File: config.mk
export PLATFORM = asap7
export DESIGN_NAME = control_unit
export DESIGN_NICKNAME = d
export VERILOG_FILES = /design/src/rtl/control_unit.sv
export SDC_FILE = /design/constraint.sdc
export NUM_CORES = 1
export LEC_CHECK = 0
export BUFFER_PORTS_ARGS = -buffer_cell BUFx2_ASAP7_75t_R
export CORE_ASPECT_RATIO = 0.9
export CORE_UTILIZATION = 47
export CORNER = TC
export DETAILED_ROUTE_END_ITERATION = 8
export PLACE_DENSITY = 0.81
export SYNTH_ARGS = -nofsm -noshare
export SYNTH_HDL_FRONTEND = slang
export SYNTH_SLANG_ARGS = --single-unit
File: constraint.sdc
# times in ps, capacitances in fF
create_clock -name Clock -period 250 [get_ports Clock]
set_input_delay 25 -clock Clock [delete_from_list [all_inputs] [get_ports Clock]]
set_output_delay 25 -clock Clock [all_outputs]
set_load 1 [all_outputs]
File: src/rtl/control_unit.sv
// Instruction-sequencing FSM for the 16-bit processor: drives the PC, captures
// the fetched word into the IR, and issues one instruction's datapath controls at a time.
module control_unit (
    input  logic        Clock,
    input  logic        Reset,
    input  logic [15:0] Instr,
    output logic        PC_clr,
    output logic        PC_up,
    output logic [15:0] IR_out,
    output logic [7:0]  D_addr,
    output logic        D_wr,
    output logic        RF_s,
    output logic [3:0]  RF_W_addr,
    output logic        RF_W_en,
    output logic [3:0]  RF_Ra_addr,
    output logic [3:0]  RF_Rb_addr,
    output logic [2:0]  ALU_s0,
    output logic [3:0]  State,
    output logic        Halted
);

    typedef enum logic [3:0] {
        S_INIT   = 4'd0,
        S_FETCH  = 4'd1,
        S_DECODE = 4'd2,
        S_NOOP   = 4'd3,
        S_LOAD_A = 4'd4,
        S_LOAD_B = 4'd5,
        S_STORE  = 4'd6,
        S_ADD    = 4'd7,
        S_SUB    = 4'd8,
        S_HALT   = 4'd9
    } state_t;

    state_t      state_q, state_d;
    logic [15:0] ir_q, ir_d;

    always_ff @(posedge Clock or posedge Reset) begin
        if (Reset) begin
            state_q <= S_INIT;
            ir_q    <= '0;
        end else begin
            state_q <= state_d;
            ir_q    <= ir_d;
        end
    end

    // The IR is loaded only on the edge that leaves Fetch.
    always_comb begin
        state_d = state_q;
        ir_d    = ir_q;
        case (state_q)
            S_INIT:   state_d = S_FETCH;
            S_FETCH: begin
                state_d = S_DECODE;
                ir_d    = Instr;
            end
            S_DECODE: begin
                case (ir_q[15:12])
                    4'h1:    state_d = S_STORE;
                    4'h2:    state_d = S_LOAD_A;
                    4'h3:    state_d = S_ADD;
                    4'h4:    state_d = S_SUB;
                    4'h5:    state_d = S_HALT;
                    default: state_d = S_NOOP;
                endcase
            end
            S_LOAD_A: state_d = S_LOAD_B;
            S_NOOP, S_LOAD_B, S_STORE, S_ADD, S_SUB: state_d = S_FETCH;
            S_HALT:   state_d = S_HALT;
            default:  state_d = S_INIT;
        endcase
    end

    always_comb begin
        PC_clr     = 1'b0;
        PC_up      = 1'b0;
        D_addr     = '0;
        D_wr       = 1'b0;
        RF_s       = 1'b0;
        RF_W_addr  = '0;
        RF_W_en    = 1'b0;
        RF_Ra_addr = '0;
        RF_Rb_addr = '0;
        ALU_s0     = '0;
        Halted     = 1'b0;
        case (state_q)
            S_INIT:   PC_clr = 1'b1;
            S_FETCH:  PC_up  = 1'b1;
            S_LOAD_A: D_addr = ir_q[11:4];
            S_LOAD_B: begin
                D_addr    = ir_q[11:4];
                RF_s      = 1'b1;
                RF_W_addr = ir_q[3:0];
                RF_W_en   = 1'b1;
            end
            S_STORE: begin
                D_addr     = ir_q[11:4];
                RF_Ra_addr = ir_q[3:0];
                D_wr       = 1'b1;
            end
            S_ADD, S_SUB: begin
                RF_Ra_addr = ir_q[11:8];
                RF_Rb_addr = ir_q[7:4];
                RF_W_addr  = ir_q[3:0];
                RF_W_en    = 1'b1;
                ALU_s0     = (state_q == S_ADD) ? 3'd1 : 3'd2;
            end
            S_HALT:   Halted = 1'b1;
            default:  ;
        endcase
    end

    assign State  = state_q;
    assign IR_out = ir_q;

endmodule

Word level (Yosys, flattened, before mapping) --
Index checks and enable logic that the tools add are counted.
Word-level totals: output and inout bits 49, word-level logic and storage cells 35, input bits 18, register bits 20
Cells by class: equality and inequality tests 14, reductions and logical operators 5, multiplexer cells 14
Operators with widths (count):
- 4-bit case mux with 5 select lines | 2
- 4-bit by 3-bit == test with 1-bit output, second input constant | 6
- 4-bit by 2-bit == test with 1-bit output, second input constant | 4
- 4-bit by 1-bit == test with 1-bit output, second input constant | 2
- 4-bit == test, second input constant | 2
- 4-bit 2-to-1 mux | 2
- 8-bit 2-to-1 mux | 1
- 4-bit case mux with 2 select lines | 1
- 1-bit 2-to-1 mux | 6
- 3-bit OR reduction | 2
- 6-bit OR reduction | 1
- 4-bit zero test | 1
- 2-bit 2-to-1 mux | 2
- 2-bit OR reduction | 1

Longest topological paths before layout --
Gate-level depths: netlist of the first run.
depth in word-level cells 3, depth in mapped cells 6, mapped depth without buffers 4

Worst setup path after synthesis of the first run --
No wires, ideal clock.
kind reg2reg, from reg state_q[2], in the netlist State[2], to reg ir_q[13], in the netlist IR_out[13], setup time 18.8 ps, period minus slack after synthesis 227.4 ps, buffers on the path 1, setup slack 22.6 ps, stages on the path, launching flop included 6, required time 231.2 ps, arrival time 208.6 ps, path through DFFASRHQNx1 -> NAND2x2 -> OR3x2 -> INVx5 -> BUFx6f -> OA21x2
Between the ends: word-level cells in the longest chain between the ends 1
RTL lines:
- start: declaration | RTL line 35 | state_t state_q, state_d;
- start signal: assignment | RTL line 43 | state_q <= state_d;
- 4-bit by 1-bit == test with 1-bit output | RTL line 52 | case (state_q)
- end signal: assignment | RTL line 44 | ir_q <= ir_d;
- end: declaration | RTL line 36 | logic [15:0] ir_q, ir_d;
No other way between the ends. A chain may end at the register's enable or synchronous reset.

Worst setup path in the final report of the first run --
from reg state_q[2], in the netlist State[2], to out RF_Ra_addr[2]
Between the ends: word-level cells in the longest chain between the ends 3, elaborated cells on any way between the ends 5, those cells by class eq/ne (3); mux (1); reduce/logical (1)
RTL lines:
- 4-bit by 3-bit == test with 1-bit output / 4-bit == test (equally long branches) | RTL line 87 | case (state_q)
- 2-bit OR reduction | RTL line 87
- 4-bit case mux with 2 select lines * | RTL line 87
- end: declaration | RTL line 15 | output logic [3:0] RF_Ra_addr,
Mark *: on every way between the ends. The rest lies on a longest branch, timed or not.

==> flow_summary.ini, run 1 <==
[global_route]
grt_pass1_wl_um = 680
grt_max_degree = 21
grt_usage = 0.0831
grt_pass1_vias = 1539
overflow = 0

[setup_path]
r2r_start = State[2]$_DFF_PP0_
crit_fanout = 8
required_ps = 225
rr_worst_depth = 8
rrSetupSlack_ps = -8
worst_ep_arrival_time_ps = 265
end_kind = primary output
reg2reg_to = IR_out[11]$_DFFE_PP0P_
worstSetupPathType = reg -> out
start_kind = flip-flop

[placement]
dp_slack_ps = 5.38
dp_cells = 259
dp_hpwl_um = 329
numPortBuffers = 65
finalWeightedCongestion = 0.513

[route]
wire_per_inst_um = 1.69
num_vias = 1604
drt_wl_total_um = 469
viasPerCell = 5.77
postRouteAntennaNets = 0
first_pass_iters = 2
route.detailed.drc = 0
drt-initial-drc-count = 16

[finish]
postLayoutCoreUtil = 0.747
final_cells = 278
fillers = 177
n_antenna_cell = 0
drive_gt1_frac = 0.623
syn2layout_area_growth_pct = 54.2
fin_nets = 255

[sta]
whs_ps = 8.95
drv_slew = 0
period_needed_ps = 290
finalSetupTns_ps = -780
period_share = 1.16
hold_violations = 0
setup_viol = 38
rsz0062_at_grt = true
timing.fmax_mhz = 3440
worstMarginPinSlew_ps = 174
max-slew-margin-rel = 0.455
skew_ps = 3.40
setup_slack_ps = -40.5

[power_and_ir_drop]
p_per_area_nw_per_um2 = 25600
ir_worst_vdd_mv = 8.02
leakage_nw = 25.3

[clocking]
ctsLongestPathBuffers = 2
insertion_delay_ps = 46
cts_tree = done
numCtsBuffers = 3
htree_levels = 1
cts_sinks = 20
clockRootBuffer = BUFx2
cts.clk_slew.worst_paths_ps = 34

[run_status]
status = finished with violations
violations = setup timing

[die]
die_area_um2 = 65.7
core_um2 = 36.1
row_count = 21
start_util = 0.485
die_h_um = 7.79
ios = 67
die_w_um = 8.43

[job]
maxCapViolations = 0

[logic_synthesis]
netlist_area_um2 = 17.5
ys_warn_count = 1
avgSynthCellArea_um2 = 0.131
seq_area_frac_synth = 0.433
synth_cell_types = 26
ys_ff_latch = 20
synth_cells = 134

[worst_hold_path]
holdPathStages = 3
hold_class = in -> reg
holdCritStartpoint = Instr[15]
min_delay_worst_endpoint = IR_out[15]$_DFFE_PP0P_
## placed cells by master, fill, tap and decap left out
| master | synthesis | layout |
|---|---|---|
| OAI21x1 | 2 | 2 |
| AO32x1 | 1 | 1 |
| BUFx6f | 3 | 5 |
| AOI211x1 | 1 | 1 |
| AND2x4 | 0 | 1 |
| TIELOx1 | 1 | 1 |
| INVx2 | 3 | 5 |
| OR3x2 | 1 | 2 |
| INVx5 | 1 | 1 |
| XOR2x2 | 1 | 1 |
| AND4x1 | 3 | 3 |
| BUFx8 | 0 | 1 |
| AND2x2 | 4 | 3 |
| TIEHIx1 | 1 | 20 |
| AND3x1 | 1 | 1 |
| BUFx3 | 2 | 35 |
| NOR2x2 | 0 | 7 |
| OR3x1 | 3 | 2 |
| NAND2x2 | 1 | 2 |
| INVx1 | 21 | 19 |
| AO21x1 | 3 | 3 |
| BUFx2 | 2 | 47 |
| OAI22x1 | 4 | 4 |
| BUFx4f | 0 | 2 |
| OR2x2 | 16 | 16 |
| NOR2x1 | 19 | 12 |
| DFFASRHQNx1 | 20 | 20 |
| OA21x2 | 18 | 18 |
| OA211x2 | 1 | 1 |
## critical path: stages, from the launching register on
cell and delay, ps:
DFFASRHQNx1 67, BUFx3 27, OR3x1 34, OA21x2 44, OAI22x1 22, BUFx3 23
## final cells by class
class / instances / area [um^2] / share of cell area
multi-input combinational: 80 / 8.43 / 0.312
sequential: 20 / 7.58 / 0.281
timing repair buffer: 86 / 7.23 / 0.268
inverter: 25 / 1.22 / 0.0454
tap: 42 / 1.22 / 0.0454
tie: 21 / 0.919 / 0.0340
clock buffer: 4 / 0.394 / 0.0146
## flip-flops by register name (all words and copies together) (netlist names)
name	cells
State	4
IR_out	16
## cells by family (layout without fill, tap and decap cells)
kind of cell    after synthesis  in the layout  share of synthesized area
buf+inv                      32            115                      0.112
flops                        20             20                      0.433
simple gates                 49             49                      0.251
other cells                   2             21                    0.00500
compound gates               30             30                      0.190
xor+xnor                      1              1                    0.00916
## power breakdown
group / switching, mW / total (mW) / leakage [nW] / internal [mW]
clock: 0.0292 / 0.0550 / 0.443 / 0.0258
combinational: 0.183 / 0.413 / 21.2 / 0.230
sequential: 0.0597 / 0.222 / 3.65 / 0.163
## repair_timing
item / 4_1_cts / 5_1_grt
pin swaps: 9 / 5
setup endpoints to repair: 25 / 42
gates resized for setup: 27 / 14
hold buffers: 0 / 0
setup buffers: 11 / 6
## layer usage
layer  routed length [um]  part of all wire  track usage  vias up
M5                     40             0.085       0.0409        0
M7                      0                 0            0        -
M1                      -                 -            -      599
M3                    247              0.53        0.180      132
M2                    131              0.28        0.162      823
M4                     49              0.10       0.0247       50
M6                      0                 0            0        0
## worst max-delay path by stage
stage / startpoint / endpoint / slack (ps) / cells after the start
4_1_cts: State[2]$_DFF_PP0_ / RF_Ra_addr[0] / -36 / 5
5_1_grt: State[2]$_DFF_PP0_ / RF_Ra_addr[2] / -46 / 5
2_1_floorplan: State[2]$_DFF_PP0_ / IR_out[13]$_DFFE_PP0P_ / 23 / 5
6_report: State[2]$_DFF_PP0_ / RF_Ra_addr[2] / -40 / 5
3_3_place_gp: State[2]$_DFF_PP0_ / RF_Ra_addr[2] / 11 / 5
3_5_place_dp: State[2]$_DFF_PP0_ / RF_Ra_addr[2] / 5 / 5
## synth_stat cells
master        n  area, um^2
AND2x2        4       0.350
AND3x1        1      0.0875
AND4x1        3       0.306
AO21x1        3       0.262
AO32x1        1       0.117
AOI211x1      1       0.175
BUFx2         2       0.146
BUFx3         2       0.175
BUFx6f        3       0.437
DFFASRHQNx1  20        7.58
INVx1        21       0.919
INVx2         3       0.175
INVx5         1       0.102
NAND2x1       1      0.0875
NAND2x2       1       0.146
NOR2x1       19        1.66
OA211x2       1       0.117
OA21x2       18        1.84
OAI21x1       2       0.233
OAI22x1       4       0.583
OR2x2        16        1.40
OR3x1         3       0.262
OR3x2         1       0.102
TIEHIx1       1      0.0437
TIELOx1       1      0.0437
XOR2x2        1       0.160
## metrics by stage
| step | area, um^2 | total power, mW |
|---|---|---|
| floorplan | 18.3 | 0.476 |
| global placement | 24.1 | 0.560 |
| detailed placement | 24.1 | 0.565 |
| CTS | 26.1 | 0.663 |
| global route | 27.0 | 0.715 |
| finish | 27.0 | 0.691 |
No activity file was read; power rests on OpenSTA's default activity.
==> inputs of run 2 (changes only) <==
--- a/config.mk
+++ b/config.mk
@@ -6,11 +6,15 @@
 export NUM_CORES = 1
 export LEC_CHECK = 0
 export BUFFER_PORTS_ARGS = -buffer_cell BUFx2_ASAP7_75t_R
+export CELL_PAD_IN_SITES_DETAIL_PLACEMENT = 1
+export CELL_PAD_IN_SITES_GLOBAL_PLACEMENT = 1
 export CORE_ASPECT_RATIO = 0.9
-export CORE_UTILIZATION = 47
+export CORE_UTILIZATION = 35
 export CORNER = TC
 export DETAILED_ROUTE_END_ITERATION = 8
 export PLACE_DENSITY = 0.81
+export RECOVER_POWER = 50
 export SYNTH_ARGS = -nofsm -noshare
 export SYNTH_HDL_FRONTEND = slang
 export SYNTH_SLANG_ARGS = --single-unit
+export TNS_END_PERCENT = 20
==> run 2 against run 1 <==
  * The flow still finishes with violations (setup timing)
  * Power fell by 6.2%
  * Hold slack lost 0.90 ps
  * Routed wire length fell by 3.4%
  * Clock-buffer cell count is 1 lower
  * Global-route usage fell by 1.5 points
  * Clock skew rose by 0.78 ps
  * Via count fell by 6.3%
  * First-iteration DRC count fell by 31%
  * Flip-flop and latch count is the same
  * Non-clock buffer count shrank 4
  * Setup slack improved by 2.9 ps
  * Final area is 3.2% lower
  * Critical path type unchanged
==> flow_summary.ini, run 2 (synthesized netlist as in run 1, its figures left out) <==
[setup_path]
crit_fanout = 8
r2r_start = State[0]$_DFF_PP0_
end_kind = primary output
slowest_stage = DFFASRHQNx1
slowest_delay_ps = 84
worstSetupPathType = reg -> out
cp_cell_sequence = NAND2x2, OR3x1, OA21x2, OAI22x1, BUFx3
start_kind = flip-flop
startpoint = State[2]$_DFF_PP0_
required_ps = 225
rr_worst_depth = 5
reg2reg_to = IR_out[11]$_DFFE_PP0P_
rrSetupSlack_ps = 19
worst_ep_arrival_time_ps = 263

[placement]
numPortBuffers = 65
dp_cells = 266
dp_hpwl_um = 363
dp_slack_ps = 13.0
finalWeightedCongestion = 0.522

[sta]
drv_slew = 0
hold_violations = 0
worstMarginPinSlew_ps = 168
setup_viol = 25
timing.fmax_mhz = 3480
max-slew-margin-rel = 0.476
period_share = 1.15
skew_ps = 4.18
finalSetupTns_ps = -743
rsz0062_at_grt = true
setup_slack_ps = -37.6
period_needed_ps = 288
whs_ps = 8.05

[clocking]
numCtsBuffers = 3
cts.clk_slew.worst_paths_ps = 36
holdBufCountCts = 0
htree_levels = 1
ctsLongestPathBuffers = 2
clockRootBuffer = BUFx2
cts_tree = done
insertion_delay_ps = 47
cts_sinks = 20

[route]
route.detailed.drc = 0
drt-initial-drc-count = 11
wl_m3_um = 223
postRouteAntennaNets = 0
wire_per_inst_um = 1.62
num_vias = 1503
wl_m4_um = 37
wl_m2_um = 160
drt_wl_total_um = 453
first_pass_iters = 2
viasPerCell = 5.37
top_layer = M5

[finish]
fin_nets = 251
final_cells = 280
n_antenna_cell = 0
fillers = 379
final_common_cell = BUFx2
final_cell_mix = 48 x BUFx2, 33 x BUFx3, 22 x INVx1, 20 x DFFASRHQNx1, 20 x TIEHIx1
drive_gt1_frac = 0.573
syn2layout_area_growth_pct = 49.3
largest_reg_flops = 16

[worst_hold_path]
holdCritStartpoint = Instr[15]
holdPathStages = 3
hold_class = in -> reg
min_delay_worst_endpoint = IR_out[15]$_DFFE_PP0P_

[die]
row_count = 24
die_h_um = 8.71
die_area_um2 = 82.4
start_util = 0.365
die_w_um = 9.46
core_um2 = 47.9
ios = 67

[global_route]
overflow = 0
grt_usage = 0.0680
grt_max_degree = 21
grt_pass1_wl_um = 699
grt_pass1_vias = 1430

[run_status]
status = finished with violations
violations = setup timing

[power_and_ir_drop]
leakage_nw = 23.5
p_per_area_nw_per_um2 = 24800
ir_worst_vdd_mv = 4.74

[job]
maxCapViolations = 0
run 2: changes by cell type in the layout (fill, tap and decap cells not counted), sizes merged:
cell / previous run / this run
BUF: 90 / 85
INV: 25 / 26
run 2: final cells by class:
class                      count  area (um^2)  area share
tie                           21        0.919      0.0351
timing repair buffer          82         6.75       0.258
clock buffer                   3        0.219     0.00837
sequential                    20         7.58       0.290
tap                           48         1.40      0.0535
clock inverter                 1       0.0729     0.00279
inverter                      25         1.18      0.0452
multi-input combinational     80         8.02       0.307
run 2: worst max-delay path, delay by kind of cell, from the launching register on:
family / cells / cell delay [ps]
DFF: 1 / 84
and+or+nand+nor: 2 / 52
AOI/OAI and AO/OA: 2 / 56
buffers and inverters: 1 / 22
run 2: worst max-delay path by stage:
stage | endpoint | cells past startpoint
floorplan | IR_out[13]$_DFFE_PP0P_ | 5
global placement | RF_Ra_addr[2] | 4
detailed placement | RF_Ra_addr[1] | 4
CTS | RF_Ra_addr[1] | 5
global route | RF_Ra_addr[2] | 5
finish | RF_Ra_addr[2] | 5
run 2: where the power goes:
group | internal [mW] | switching, mW
combinational | 0.214 | 0.171
clock | 0.0141 | 0.0300
sequential | 0.163 | 0.0552
total | 0.391 | 0.257
run 2: layer usage:
layer  GRT usage  up-vias
M6             0        0
M1             -      591
M4        0.0217       45
M5        0.0351        0
M7             0        -
M3         0.144       93
M2         0.129      774
run 2: metrics by stage:
step | util | power (mW) | area, um^2
after floorplan | - | 0.476 | 18.3
after global placement | 0.508 | 0.569 | 24.3
after detailed placement | 0.508 | 0.571 | 24.3
after CTS | 0.541 | 0.646 | 25.9
after global routing | 0.545 | 0.674 | 26.1
final | 0.545 | 0.648 | 26.1
run 2: timing repair:
action / CTS / global route
gates resized for setup: 24 / 1
pin swaps: 9 / 8
setup buffers: 8 / 2
setup endpoints to repair: 25 / 27
==> inputs of run 3 (changes only) <==
--- a/config.mk
+++ b/config.mk
@@ -12,7 +12,7 @@
 export CORE_UTILIZATION = 35
 export CORNER = TC
 export DETAILED_ROUTE_END_ITERATION = 8
-export PLACE_DENSITY = 0.81
+export PLACE_DENSITY_LB_ADDON = 0.1
 export RECOVER_POWER = 50
 export SYNTH_ARGS = -nofsm -noshare
 export SYNTH_HDL_FRONTEND = slang
==> run 3 against run 2 <==
  * The run still ends with setup timing unresolved
  * Sequential power barely moved
  * First-iteration DRC count rose to 2.9 times the previous value
  * Clock power rose by 3%
  * Combinational power fell by 6.0%
  * Critical path type unchanged
  * Critical endpoint is now RF_Ra_addr[1]
  * Largest power group unchanged
  * Highest routed layer unchanged
==> flow_summary.ini, run 3 (synthesized netlist as in run 1, its figures left out) <==
[run_status]
status = finished with violations
violations = setup timing

[sta]
rsz0062_at_grt = true
setup_viol = 25
timing.fmax_mhz = 3370
finalSetupTns_ps = -788
period_needed_ps = 296
setup_slack_ps = -46.3
worstMarginPinSlew_ps = 171
whs_ps = 5.39
drv_slew = 0
max-slew-margin-rel = 0.465
period_share = 1.19
hold_violations = 0
skew_ps = 4.35

[route]
first_pass_iters = 2
wl_m4_um = 44
wl_m2_um = 179
drt-initial-drc-count = 32
postRouteAntennaNets = 0
drt_wl_total_um = 487
num_vias = 1551
wl_m3_um = 234
wire_per_inst_um = 1.80
viasPerCell = 5.72
route.detailed.drc = 0

[job]
maxCapViolations = 0

[placement]
numPortBuffers = 65
dp_hpwl_um = 381
finalWeightedCongestion = 0.541

[power_and_ir_drop]
leakage_nw = 21.8
p_total_uw = 628
p_per_area_nw_per_um2 = 24800
ir_worst_vdd_mv = 4.90

[die]
start_util = 0.365
die_w_um = 9.46
ios = 67
core_um2 = 47.9
row_count = 24
die_area_um2 = 82.4
die_h_um = 8.71

[setup_path]
r2r_start = State[2]$_DFF_PP0_
worst_ep_arrival_time_ps = 271
end_kind = primary output
crit_fanout = 8
start_kind = flip-flop
rrSetupSlack_ps = 5
required_ps = 225
rr_worst_depth = 6
worstSetupPathType = reg -> out
startpoint = State[0]$_DFF_PP0_

[clocking]
cts_tree = done
insertion_delay_ps = 48
cts.clk_slew.worst_paths_ps = 38
clockRootBuffer = BUFx2
holdBufCountCts = 0
cts_sinks = 20
numCtsBuffers = 3
ctsLongestPathBuffers = 2
htree_levels = 1

[worst_hold_path]
holdPathStages = 3
holdCritStartpoint = Instr[2]
hold_class = in -> reg

[global_route]
grt_pass1_wl_um = 764
grt_usage = 0.0749
grt_max_degree = 21
grt_pass1_vias = 1554
overflow = 0

[finish]
fin_nets = 242
drive_gt1_frac = 0.561
n_antenna_cell = 0
largest_reg_flops = 16
final_common_cell = BUFx2
syn2layout_area_growth_pct = 44.4
final_cell_mix = 49 x BUFx2, 24 x BUFx3, 22 x INVx1, 20 x DFFASRHQNx1, 20 x TIEHIx1
-- run 3: cell types whose count changed in the layout (fill, tap and decap cells not counted) --
cell     before  now
NAND2x2       1    2
AND2x4        1    0
AND2x2        3    4
NAND2x1       1    0
BUFx2        48   49
BUFx3        33   24
BUFx6f        4    3
-- run 3: cell type report --
class	count	area, um^2
fillers	385	22.7
clock inverters	1	0.0729
inverters	25	1.18
flip-flops and latches	20	7.58
tie cells	21	0.919
clock buffers	3	0.219
well taps	48	1.40
repair buffers	73	5.89
multi-input cells	80	8.02
-- run 3: through the flow --
stage               setup slack (ps)   util  instance area [um^2]  std cells
finish                         -46.3  0.527                  25.3        271
global route                   -52.5  0.527                  25.3        271
CTS                            -42.7  0.519                  24.9        270
detailed placement              1.77  0.504                  24.2        264
global placement                9.01  0.504                  24.2        264
floorplan                       22.6      -                  18.3        153
-- run 3: path summary, 6_finish.rpt --
| check | to |
|---|---|
| max | RF_Ra_addr[1] |
| min | IR_out[2]$_DFFE_PP0P_ |
| max reg2reg | IR_out[13]$_DFFE_PP0P_ |
| min reg2reg | State[1]$_DFF_PP0_ |
| max in group asynchronous | IR_out[4]$_DFFE_PP0P_ |
| min in group asynchronous | IR_out[2]$_DFFE_PP0P_ |
-- run 3: report_power, final --
group          total, mW  internal (mW)  switching (mW)
clock             0.0456         0.0142          0.0315
combinational      0.363          0.195           0.168
sequential         0.219          0.163          0.0568
total              0.628          0.372           0.256
-- run 3: repair_timing --
item,CTS,global route
gates resized for setup,13,12
endpoints found under the setup margin,32,44
setup buffers,2,1
hold endpoints to repair,0,0
pin swaps,5,3
-- run 3: worst max-delay path: stages, from the launching register on --
cell         delay [ps]
DFFASRHQNx1          85
INVx2                18
OR3x1                36
OA21x2               37
OAI22x1              21
BUFx3                22
-- run 3: layer usage --
| layer | GRT usage | vias up | part of all wire |
|---|---|---|---|
| M1 | - | 573 | - |
| M2 | 0.154 | 842 | 0.37 |
| M3 | 0.147 | 100 | 0.48 |
| M4 | 0.0277 | 36 | 0.090 |
| M5 | 0.0382 | 0 | 0.055 |
| M6 | 0 | 0 | 0 |
| M7 | 0 | - | 0 |
